==> config.mk <==
export PLATFORM = asap7
export DESIGN_NAME = scanner_source_sequencer
export DESIGN_NICKNAME = d
export VERILOG_FILES = /design/src/rtl/scanner_source_sequencer_pkg.sv /design/src/rtl/scanner_phase_timer.sv /design/src/rtl/scanner_source_sequencer.sv
export SDC_FILE = /design/constraint.sdc
export NUM_CORES = 1
export LEC_CHECK = 0
export ABC_AREA = 1
export BUFFER_PORTS_ARGS = -buffer_cell BUFx2_ASAP7_75t_R
export CORE_ASPECT_RATIO = 1.4
export CORE_MARGIN = 1
export CORE_UTILIZATION = 55
export CORNER = BC
export DETAILED_ROUTE_END_ITERATION = 10
export PLACE_DENSITY_LB_ADDON = 0.08
export SLEW_MARGIN = 5
export SYNTH_ARGS = -nofsm -noshare
export SYNTH_HDL_FRONTEND = slang
export SYNTH_HIERARCHICAL = 1
export SYNTH_MINIMUM_KEEP_SIZE = 0
export SYNTH_SLANG_ARGS = --single-unit
==> constraint.sdc <==
# times in ps, capacitances in fF
create_clock -name clk -period 430 [get_ports clk]
set_input_delay 21.5 -clock clk [delete_from_list [all_inputs] [get_ports clk]]
set_output_delay 21.5 -clock clk [all_outputs]
set_load 1 [all_outputs]
==> src/rtl/scanner_source_sequencer_pkg.sv <==
// Shared encodings and payload types for the scanner light-source sequencer.
package scanner_source_sequencer_pkg;

    localparam logic [2:0] SEQ_IDLE         = 3'd0;
    localparam logic [2:0] SEQ_WAIT_ENV     = 3'd1;
    localparam logic [2:0] SEQ_SRC_ON_WAIT  = 3'd2;
    localparam logic [2:0] SEQ_STABILIZE    = 3'd3;
    localparam logic [2:0] SEQ_READY        = 3'd4;
    localparam logic [2:0] SEQ_SRC_OFF_WAIT = 3'd5;
    localparam logic [2:0] SEQ_ERROR        = 3'd6;

    typedef enum logic [2:0] {
        ST_IDLE         = SEQ_IDLE,
        ST_WAIT_ENV     = SEQ_WAIT_ENV,
        ST_SRC_ON_WAIT  = SEQ_SRC_ON_WAIT,
        ST_STABILIZE    = SEQ_STABILIZE,
        ST_READY        = SEQ_READY,
        ST_SRC_OFF_WAIT = SEQ_SRC_OFF_WAIT,
        ST_ERROR        = SEQ_ERROR
    } seq_state_e;

    typedef struct packed {
        logic env_timeout;
        logic on_timeout;
        logic off_timeout;
        logic source_lost;
    } err_flags_t;

endpackage

==> src/rtl/scanner_phase_timer.sv <==
// Per-state phase counter; terminal flags the last permitted cycle of a phase.
module scanner_phase_timer #(
    parameter int unsigned CNT_W = 8
) (
    input  logic             clk,
    input  logic             reset,
    input  logic             clear,
    input  logic [CNT_W:0]   limit,
    output logic             terminal
);

    logic [CNT_W-1:0] cnt;

    always_ff @(posedge clk or posedge reset) begin
        if (reset)      cnt <= '0;
        else if (clear) cnt <= '0;
        else            cnt <= cnt + CNT_W'(1);
    end

    // limit is one bit wider so a limit of 2^CNT_W is representable
    assign terminal = ({1'b0, cnt} == (limit - (CNT_W + 1)'(1)));

endmodule

==> src/rtl/scanner_source_sequencer.sv <==
// Initiator side of the light-source handshake: env check, source on, stabilise, ready, release.
module scanner_source_sequencer
    import scanner_source_sequencer_pkg::*;
#(
    parameter int unsigned ENV_TIMEOUT   = 32,
    parameter int unsigned ON_TIMEOUT    = 4,
    parameter int unsigned STABLE_CYCLES = 3,
    parameter int unsigned OFF_TIMEOUT   = 4,
    parameter int unsigned CNT_W         = 8
) (
    input  logic       clk,
    input  logic       reset,
    input  logic       scan_req,
    input  logic       scan_abort,
    input  logic       err_clear,
    input  logic       env_ok,
    input  logic       source_on,
    output logic       cmd_source_active,
    output logic       source_ready,
    output logic       busy,
    output logic       err_env_timeout,
    output logic       err_on_timeout,
    output logic       err_off_timeout,
    output logic       err_source_lost,
    output logic [2:0] state_o
);

    localparam int unsigned LIM_W = CNT_W + 1;

    seq_state_e       state_q, state_d;
    err_flags_t       flags_q, flags_d;
    logic             rel;
    logic             terminal;
    logic [LIM_W-1:0] limit;

    assign rel = !scan_req || scan_abort;

    always_comb begin
        limit = LIM_W'(1);
        case (state_q)
            ST_WAIT_ENV:     limit = LIM_W'(ENV_TIMEOUT);
            ST_SRC_ON_WAIT:  limit = LIM_W'(ON_TIMEOUT);
            ST_STABILIZE:    limit = LIM_W'(STABLE_CYCLES);
            ST_SRC_OFF_WAIT: limit = LIM_W'(OFF_TIMEOUT);
            default:         limit = LIM_W'(1);
        endcase
    end

    scanner_phase_timer #(.CNT_W(CNT_W)) u_phase_timer (
        .clk      (clk),
        .reset    (reset),
        .clear    (state_d != state_q),
        .limit    (limit),
        .terminal (terminal)
    );

    always_ff @(posedge clk or posedge reset) begin
        if (reset) begin
            state_q <= ST_IDLE;
            flags_q <= '0;
        end else begin
            state_q <= state_d;
            flags_q <= flags_d;
        end
    end

    // Next state and flag updates; within a state the first matching condition wins
    always_comb begin
        state_d = state_q;
        flags_d = flags_q;
        case (state_q)
            ST_IDLE: begin
                if (scan_req) state_d = ST_WAIT_ENV;
            end
            ST_WAIT_ENV: begin
                if (rel)           state_d = ST_IDLE;
                else if (env_ok)   state_d = ST_SRC_ON_WAIT;
                else if (terminal) begin
                    state_d             = ST_ERROR;
                    flags_d.env_timeout = 1'b1;
                end
            end
            ST_SRC_ON_WAIT: begin
                if (rel)            state_d = ST_SRC_OFF_WAIT;
                else if (source_on) state_d = ST_STABILIZE;
                else if (terminal) begin
                    state_d            = ST_ERROR;
                    flags_d.on_timeout = 1'b1;
                end
            end
            ST_STABILIZE: begin
                if (!source_on) begin
                    state_d             = ST_ERROR;
                    flags_d.source_lost = 1'b1;
                end
                else if (rel)      state_d = ST_SRC_OFF_WAIT;
                else if (terminal) state_d = ST_READY;
            end
            ST_READY: begin
                if (!source_on) begin
                    state_d             = ST_ERROR;
                    flags_d.source_lost = 1'b1;
                end
                else if (rel) state_d = ST_SRC_OFF_WAIT;
            end
            ST_SRC_OFF_WAIT: begin
                if (!source_on) state_d = ST_IDLE;
                else if (terminal) begin
                    state_d             = ST_ERROR;
                    flags_d.off_timeout = 1'b1;
                end
            end
            ST_ERROR: begin
                if (err_clear) begin
                    state_d = ST_IDLE;
                    flags_d = '0;
                end
            end
            default: state_d = ST_IDLE;
        endcase
    end

    // Outputs registered from the next state so they track state_q exactly
    always_ff @(posedge clk or posedge reset) begin
        if (reset) begin
            cmd_source_active <= 1'b0;
            source_ready      <= 1'b0;
            busy              <= 1'b0;
            state_o           <= SEQ_IDLE;
        end else begin
            cmd_source_active <= (state_d == ST_SRC_ON_WAIT) || (state_d == ST_STABILIZE) ||
                                 (state_d == ST_READY);
            source_ready      <= (state_d == ST_READY);
            busy              <= (state_d != ST_IDLE);
            state_o           <= state_d;
        end
    end

    assign err_env_timeout = flags_q.env_timeout;
    assign err_on_timeout  = flags_q.on_timeout;
    assign err_off_timeout = flags_q.off_timeout;
    assign err_source_lost = flags_q.source_lost;

endmodule
==> impl_metrics.yaml, run 1 <==
job:
  max_cap_violations: 0
setup_path:
  crit_chain: "INVx8, NOR2x2, NAND2x2, AND2x2, BUFx3, NOR3x2, NAND2x2, AO21x1, AOI21x1, NAND2x1, NOR2x2, NOR2x1, NOR2x1, AOI21x1, NOR2x1, INVx2, OAI21x1, NAND2x1, NAND3x1, INVx1, OA21x2, OA21x2"
  crit_arrival_ps: 435
  worstPathMaxFanout: 7
  cp.required_ps: 451
  end_kind: "register"
  crit_top_cell: "NOR2x1"
  slowest_delay_ps: 62
  cp_slowest_cell: "DFFASRHQNx1"
  startpoint_type: "register"
  crit_type: "reg2reg"
route:
  avgViaCountPerCell: 5.545
  drc_errors: 0
  dr.pass1.iters: 3
  wl_per_cell_um: 1.433
  vias: 1985
  routed_wl_um: 513
  drt_iter0_markers: 41
  final_antenna_net_count: 0
clock_network:
  clkTransAtPathRegs_ps: 25
  cts_tree: "built"
  cts_buffers: 3
  clkSinkCount: 18
  clock_latency_ps: 35
  cts_max_level: 1
  clock-root-buffer: "BUFx2"
  cts_buffer_depth: 2
synth:
  yosysSeqAreaShare_pct: 23.03
  synth.largest_area_cell: "DFFASRHQNx1"
  synth_cells: 247
  synthesis.area_um2: 29.63
  synth_top_area_share_pct: 23.03
  synth.most_common_cell: "INVx1"
  async_reset_ff_share_pct: 100.0
  yosysWarningCount: 33
  synth.area.top_cells: "DFFASRHQNx1 (23%), NAND2x1 (10%), NOR2x1 (8.9%), NAND3x1 (8.7%), OAI21x1 (8.7%)"
  ys_seq_elements: 18
  dominantRegCellSynth: "DFFASRHQNx1"
  synth_cell_types: 31
  avgSynthCellArea_um2: 0.1199
  synth_common_cells: "INVx1 (38), NAND2x1 (35), NOR2x1 (30)"
floorplanning:
  initial_core_util_pct: 57.50
  dieArea_um2: 87.62
  die_height_um: 10.68
  fp-row-count: 31
  die_x_um: 8.202
  ios: 17
  core_um2: 51.53
timing:
  slew_headroom_pct: 79.78
  fin_skew_ps: 3.508
  grt_setup_unrepaired: "no"
  fmax_mhz: 2418
  hold_viol: 0
  tightest_slew_ps: 64.69
  setup_viol: 0
  finalCritPeriodShare_pct: 96.18
  tns_ps: 0
  fin_crit_ps: 413.6
  slew_violations: 0
placement:
  placed_cell_area_um2: 33.13
  hpwl_um: 447.7
  numPortBuffers: 16
  place.gp.congestion: 0.5595
power_and_ir_drop:
  ir_worst_vdd_uv: 2604
  pwr_density_cell_mw_per_mm2: 15930
  p_leak_nw: 18.19
global_route:
  grt_max_degree: 12
  grt_pass1_vias: 1939
  grt_util_all_layers_pct: 8.023
  grt_overflow: 0
  grt_first_pass_wirelength_um: 870
hold_path:
  hold_path.class: "in2async"
status:
  outcome: "finished clean"
layout:
  final.fill_count: 307
  syn_to_final_growth_pct: 13.78
  drive_gt1_share_pct: 24.66
  stdcell_area_um2: 33.71
  nets: 304
  antenna_cells: 0
layout by cell type, fill, tap and decap left out:
cell	n
INVx3	1
BUFx3	7
AND2x2	7
BUFx8	1
INVx2	4
AND3x1	8
XOR2x2	1
NOR2x1	30
OAI21x1	22
OA21x2	7
INVx5	1
OR3x2	1
AOI21x1	13
NAND3x1	16
NAND2x2	8
OR2x2	1
NOR3x1	4
TIELOx1	15
TIEHIx1	18
NAND2x1	33
AND4x1	1
INVx8	2
NOR2x2	6
BUFx2	20
NOR3x2	2
INVx1	38
DFFASRHQNx1	18
OA211x2	1
AND4x2	2
AO21x1	7
XNOR2x2	1
flip-flops by register name, indices dropped and copies added, names as in the netlist:
name,flops
busy,1
cmd_source_active,1
err_env_timeout,1
err_off_timeout,1
err_on_timeout,1
err_source_lost,1
source_ready,1
state_o,3
u_phase_timer/cnt,8
logic make-up after synthesis:
logic type             after synthesis  synth area share (%)
flip-flops                          18                 23.03
AO/OA/AOI/OAI                       50                 18.65
other                                3                0.4429
XOR/XNOR                             2                 1.083
AND/OR/NAND/NOR                    119                 44.09
buffers and inverters               55                 12.70
power by group:
part	switching [mW]	internal, mW
registers	0.0146	0.0690
logic	0.269	0.144
clock network	0.0209	0.0199
critical path, delay by kind of cell (launching register included):
kind	cells	cell delay, ps
AND/OR/NAND/NOR	12	189
flip-flops	1	62
buffers and inverters	4	61
AO/OA/AOI/OAI	6	82
per-stage QoR:
stage          std cells  hold WS (ps)  total power [mW]  setup WS [ps]  utilization (%)
2_1_floorplan        277         18.77            0.4717          13.23                -
3_3_place_gp         353         32.31            0.4958          17.02            64.29
3_5_place_dp         353         32.84            0.4960          15.55            64.29
4_1_cts              358         6.796            0.5369          10.91            65.20
5_1_grt              358         5.728            0.5592          1.327            65.42
6_report             358         6.855            0.5370          16.44            65.42
final timing paths:
kind	to	from	cells after the start	slack, ps
max	u_phase_timer/cnt[2]	state_o[2]	22	16
min	u_phase_timer/cnt[6]	reset	3	7
max reg2reg	u_phase_timer/cnt[2]	state_o[2]	22	16
min reg2reg	err_on_timeout	err_on_timeout	2	49
max in group asynchronous	err_on_timeout	reset	3	406
min in group clk	err_env_timeout	err_clear	4	18
metal layers:
layer | vias up | GRT usage [%] | wire length, µm
M7 | - | 0 | 0
M6 | 0 | 0 | 0
M5 | 0 | 2.178 | 15
M4 | 15 | 0.9957 | 17
M3 | 56 | 20.67 | 312
M2 | 1081 | 14.33 | 167
M1 | 833 | - | -
timing repair:
item,in CTS,in global routing
endpoints found under the hold margin,18,0
setup buffers,0,0
hold buffers,1,0
endpoints found under the setup margin,0,2
gates resized for setup,0,2
area by class of cell:
type	instances	area, µm²	area share (%)
repair buffers	24	1.852	5.493
multi-input cells	171	19.03	56.44
clock buffers	4	0.3937	1.168
tie cells	33	1.443	4.282
inverters	46	2.362	7.007
well taps	62	1.808	5.363
flip-flops and latches	18	6.823	20.24
No activity file was read; power rests on OpenSTA's default activity.
==> run 2: changes to the inputs <==
--- a/config.mk
+++ b/config.mk
@@ -9,13 +9,11 @@
 export BUFFER_PORTS_ARGS = -buffer_cell BUFx2_ASAP7_75t_R
 export CORE_ASPECT_RATIO = 1.4
 export CORE_MARGIN = 1
-export CORE_UTILIZATION = 55
+export CORE_UTILIZATION = 53
 export CORNER = BC
 export DETAILED_ROUTE_END_ITERATION = 10
 export PLACE_DENSITY_LB_ADDON = 0.08
 export SLEW_MARGIN = 5
 export SYNTH_ARGS = -nofsm -noshare
 export SYNTH_HDL_FRONTEND = slang
-export SYNTH_HIERARCHICAL = 1
-export SYNTH_MINIMUM_KEEP_SIZE = 0
 export SYNTH_SLANG_ARGS = --single-unit
==> run 2 against run 1 <==
Via count fell by 28%. Synthesized cell count fell by 34%. First-iteration DRC count fell by 63%. Sequential power rose by 24%. Highest routed layer unchanged. Power fell by 16%. Final cell count fell by 30%. Largest cell class unchanged. Flip-flop and latch count did not move. Clock skew fell by 0.52 ps. Critical path depth fell by 11.
==> impl_metrics.yaml, run 2 <==
route:
  avgViaCountPerCell: 5.651
  routed_wl_um: 386
  vias: 1424
  drt_iter0_markers: 15
  dr.pass1.iters: 2
  wl_per_cell_um: 1.532
  final_antenna_net_count: 0
  drc_errors: 0
synth:
  async_reset_ff_share_pct: 100.0
  synth_top_area_share_pct: 31.62
  yosysSeqAreaShare_pct: 31.62
  ys_seq_elements: 18
  synth_cell_types: 29
  dominantRegCellSynth: "DFFASRHQNx1"
  synthesis.area_um2: 21.58
  synth.area.top_cells: "DFFASRHQNx1 (32%), NOR3x1 (8.2%), NAND2x1 (6.9%), NOR2x1 (6.5%), INVx1 (5.9%)"
  yosysWarningCount: 1
  avgSynthCellArea_um2: 0.1316
  synth_cells: 164
  synth_common_cells: "INVx1 (29), DFFASRHQNx1 (18), NAND2x1 (17)"
  synth.largest_area_cell: "DFFASRHQNx1"
  synth.most_common_cell: "INVx1"
layout:
  layout_commonest_cell: "INVx1"
  largest_reg_flops: 8
  stdcell_area_um2: 24.95
  fin_cells: 252
  largest-register: "u_phase_timer.cnt"
  final_cell_mix: "INVx1 (29), BUFx2 (20), DFFASRHQNx1 (18), TIEHIx1 (18), NAND2x1 (17)"
  nets: 206
  final_util_pct: 64.01
  final.fill_count: 209
  reg_top3: "u_phase_timer.cnt: 8 flops, state_o: 3 flops"
  drive_gt1_share_pct: 27.27
  antenna_cells: 0
  syn_to_final_growth_pct: 15.61
clock_network:
  clock_latency_ps: 34
  cts_max_level: 1
  cts_buffer_depth: 2
  clkTransAtPathRegs_ps: 25
  cts_setup_buffers: 0
  hold_buffers: 1
  clock-root-buffer: "BUFx2"
  clkSinkCount: 18
  postCtsResizedCells: 0
  cts_buffers: 3
  cts_tree: "built"
timing:
  finalCritPeriodShare_pct: 69.99
  fin_ws_ps: 129.0
  hold_slack_ps: 6.148
  tightest_slew_ps: 115.0
  slew_headroom_pct: 64.07
  setup_viol: 0
  slew_violations: 0
  fin_crit_ps: 301.0
  grt_setup_unrepaired: "no"
  hold_viol: 0
  tns_ps: 0
  fmax_mhz: 3323
  fin_skew_ps: 2.989
power_and_ir_drop:
  pwr_density_cell_mw_per_mm2: 18140
  ir_worst_vdd_uv: 7010
  p_leak_nw: 12.46
  p_total_uw: 452.5
global_route:
  grt_util_all_layers_pct: 7.300
  grtUsagem2_pct: 12.75
  grt_max_degree: 19
  globalRoutem4Util_pct: 1.179
  grt_first_pass_wirelength_um: 639
  grt_pass1_vias: 1411
  m3_usage_pct: 18.39
  grt_overflow: 0
  busiest_layer: "M3"
setup_path:
  cp_slowest_cell: "DFFASRHQNx1"
  critical_path.top_delay_family: "simple AND/OR/NAND/NOR gates"
  cp.required_ps: 450
  worstPathMaxFanout: 10
  crit_arrival_ps: 321
  crit_chain: "NAND2x2, NOR2x2, NOR2x2, NOR3x2, NAND2x2, NAND2x2, AOI21x1, NOR2x2, NAND2x2, AOI21x1, NOR3x1"
  startpoint_type: "register"
  slowest_delay_ps: 80
  crit_type: "reg2reg"
  end_kind: "register"
  crit_top_cell: "NAND2x2"
  worst-path-buf-inv: 0
floorplanning:
  core_um2: 38.97
  initial_core_util_pct: 55.37
  fp-row-count: 27
  dieArea_um2: 70.59
  die_x_um: 7.392
  ios: 17
  die_height_um: 9.549
job:
  max_cap_violations: 0
placement:
  numPortBuffers: 16
  dp_cells: 247
  placed_cell_area_um2: 24.48
  pre_cts_ws_ps: 134.3
  place.gp.congestion: 0.5183
  hpwl_um: 322
hold_path:
  hold_path.class: "in2reg"
status:
  outcome: "finished clean"
## run 2: worst paths after layout
check / startpoint / end / slack [ps] / depth (start not counted)
worst max-delay path: state_o[1] / u_phase_timer.cnt[7] / 129 / 11
worst min-delay path: err_clear / err_source_lost / 6 / 3
worst max register to register: state_o[1] / u_phase_timer.cnt[7] / 129 / 11
worst min register to register: err_source_lost / err_source_lost / 38 / 1
max in group asynchronous: reset / u_phase_timer.cnt[4] / 399 / 2
min in group asynchronous: reset / busy / 10 / 2
## run 2: where the power goes
part	switching (mW)	internal, mW
Sequential	0.0258	0.0784
Clock	0.0208	0.0199
Combinational	0.199	0.109
Total	0.245	0.207
## run 2: layout make-up
cell class	instances	area [µm²]	area share, %
multi-input combinational	108	12.51	50.15
inverter	33	1.618	6.487
sequential	18	6.823	27.35
timing repair buffer	17	1.239	4.968
tap	54	1.575	6.312
tie	18	0.7873	3.156
clock buffer	4	0.3937	1.578
## run 2: metal layers
| layer | part of all wire, % | wire, µm |
|---|---|---|
| M7 | 0 | 0 |
| M2 | 31 | 120 |
| M3 | 62 | 239 |
| M4 | 3.6 | 14 |
| M6 | 0 | 0 |
| M5 | 3.1 | 12 |
## run 2: worst min-delay path: stages
cell	delay, ps
BUFx2	11
AND2x2	16
OAI22x1	7
## run 2: cells by family (layout without fill, tap and decap cells)
group / after synthesis / in the layout / share of synthesized area [%]
compound gates: 28 / 28 / 14.59
xor+xnor: 5 / 5 / 3.716
buf+inv: 37 / 54 / 10.20
flops: 18 / 18 / 31.62
other cells: 1 / 18 / 0.2027
simple gates: 75 / 75 / 39.66
==> run 3: changes to the inputs <==
--- a/config.mk
+++ b/config.mk
@@ -9,7 +9,7 @@
 export BUFFER_PORTS_ARGS = -buffer_cell BUFx2_ASAP7_75t_R
 export CORE_ASPECT_RATIO = 1.4
 export CORE_MARGIN = 1
-export CORE_UTILIZATION = 53
+export CORE_UTILIZATION = 59
 export CORNER = BC
 export DETAILED_ROUTE_END_ITERATION = 10
 export PLACE_DENSITY_LB_ADDON = 0.08
==> constraint.sdc (replaced) <==
# times in ps, capacitances in fF
create_clock -name clk -period 280 [get_ports clk]
set_input_delay 14 -clock clk [delete_from_list [all_inputs] [get_ports clk]]
set_output_delay 14 -clock clk [all_outputs]
set_load 1 [all_outputs]
==> run 3 against run 2 <==
Register-to-register slack got worse by 120 ps. Global-route usage rose by 0.28 points. Final cell count rose by 2.0%. Via count rose by 0.49%. Non-clock buffer count increased by 7. Die area is 7.8% lower. Wire length decreased by 1.8%. Power grew 61%. Core utilization is 7.8 points higher. Count of clock-buffer cells in the layout did not move. Combinational power rose by 69%. Worst hold slack got worse by 3.3 ps. Critical path type unchanged. Critical endpoint is now u_phase_timer.cnt[4].
==> impl_metrics.yaml, run 3 (synthesis results as in run 2) <==
setup_path:
  end_kind: "register"
  worstRegToRegCells: 13
  crit_arrival_ps: 291
  crit_type: "reg2reg"
  cp.required_ps: 301
  startpoint_type: "register"
  worstPathMaxFanout: 8
layout:
  largest_reg_flops: 8
  reg_top3: "u_phase_timer.cnt: 8 flops, state_o: 3 flops"
  nets: 213
  final.fill_count: 214
  layout_commonest_cell: "INVx1"
  final_cell_mix: "INVx1 (29), BUFx2 (21), DFFASRHQNx1 (18), TIEHIx1 (18), NAND2x1 (17)"
  antenna_cells: 0
  largest-register: "u_phase_timer.cnt"
  syn_to_final_growth_pct: 18.65
  drive_gt1_share_pct: 29.76
  stdcell_area_um2: 25.60
  fin_cells: 257
placement:
  dp_cells: 249
  placed_cell_area_um2: 24.83
  pre_cts_ws_ps: 7.717
  hpwl_um: 315.4
  numPortBuffers: 16
  place.gp.congestion: 0.5269
global_route:
  grt_pass1_vias: 1455
  grt_util_all_layers_pct: 7.576
  grt_first_pass_wirelength_um: 630
  grt_overflow: 0
  grt_max_degree: 19
timing:
  fmax_mhz: 3707
  finalCritPeriodShare_pct: 96.34
  tns_ps: 0
  grt_setup_unrepaired: "no"
  fin_skew_ps: 3.268
  slew_violations: 0
  fin_crit_ps: 269.8
  slew_headroom_pct: 65.68
  hold_viol: 0
  fin_ws_ps: 10.24
  setup_viol: 0
  tightest_slew_ps: 109.8
route:
  final_antenna_net_count: 0
  avgViaCountPerCell: 5.568
  drt_iter0_markers: 27
  drc_errors: 0
  dr.pass1.iters: 3
  wl_per_cell_um: 1.475
  routed_wl_um: 379
  vias: 1431
clock_network:
  postCtsResizedCells: 0
  clock-root-buffer: "BUFx2"
  clock_latency_ps: 34
  cts_max_level: 1
  clkTransAtPathRegs_ps: 24
  clkSinkCount: 18
  cts_tree: "built"
  cts_buffer_depth: 2
  cts_buffers: 3
power_and_ir_drop:
  p_leak_nw: 13.20
  ir_worst_vdd_uv: 9534
  pwr_density_cell_mw_per_mm2: 28400
floorplanning:
  die_x_um: 7.111
  fp-row-count: 26
  core_um2: 35.63
  initial_core_util_pct: 60.55
  die_height_um: 9.155
  dieArea_um2: 65.10
  ios: 17
status:
  outcome: "finished clean"
job:
  max_cap_violations: 0
hold_path:
  hold_path.class: "in2async"
[run 3: cell types whose count changed in the layout (fill, tap and decap cells not counted), sizes merged]
cell	previous run	this run
BUF	21	28
[run 3: layer usage]
layer	vias to the layer above	wire (µm)	part of all wire, %	global-route usage, %
M1	581	-	-	-
M2	784	119	31	14.23
M3	50	225	59	17.59
M4	16	23	6.1	1.746
M5	0	10	2.6	2.444
M6	0	0	0	0
M7	-	0	0	0
[run 3: critical path, stage by stage (launching register included)]
cell and delay [ps]:
DFFASRHQNx1 64, BUFx3 23, NOR3x1 15, NOR2x1 12, NAND2x1 12, NOR2x1 16
NAND2x2 19, NAND2x2 9, AOI21x1 17, NOR2x2 14, NAND2x2 12, AOI21x1 11
BUFx6f 18, NOR3x1 11
[run 3: timing repair]
item                                    CTS  global route
hold buffers                              2             0
endpoints found under the setup margin    0             8
hold endpoints to repair                  1             0
setup buffers                             0             2
[run 3: area by class of cell]
class,instances,area [µm²],share of cell area (%)
clock buffers,4,0.3937,1.538
inverters,33,1.618,6.321
multi-input cells,108,12.51,48.86
flip-flops and latches,18,6.823,26.65
well taps,52,1.516,5.923
tie cells,18,0.7873,3.075
repair buffers,24,1.954,7.631
[run 3: final timing paths]
path | from | endpoint | slack [ps]
setup / recovery | state_o[0] | u_phase_timer.cnt[4] | 10
max in group asynchronous | reset | err_on_timeout | 258
hold / removal | reset | u_phase_timer.cnt[3] | 3
setup reg to reg | state_o[0] | u_phase_timer.cnt[4] | 10
hold reg to reg | err_on_timeout | err_on_timeout | 49
min in group clk | err_clear | err_source_lost | 13
[run 3: per-stage QoR]
step / hold slack (ps) / power [mW] / util, %
after floorplan: 9.109 / 0.5984 / -
after global placement: 28.18 / 0.6462 / 69.68
after detailed placement: 28.24 / 0.6494 / 69.68
after CTS: 4.151 / 0.7128 / 71.19
after global routing: 4.225 / 0.7535 / 71.85
final: 2.852 / 0.7271 / 71.85
[run 3: where the power goes]
group | switching (mW) | internal [mW] | total [mW]
sequential | 0.0258 | 0.120 | 0.146
combinational | 0.324 | 0.195 | 0.519
clock | 0.0312 | 0.0306 | 0.0618
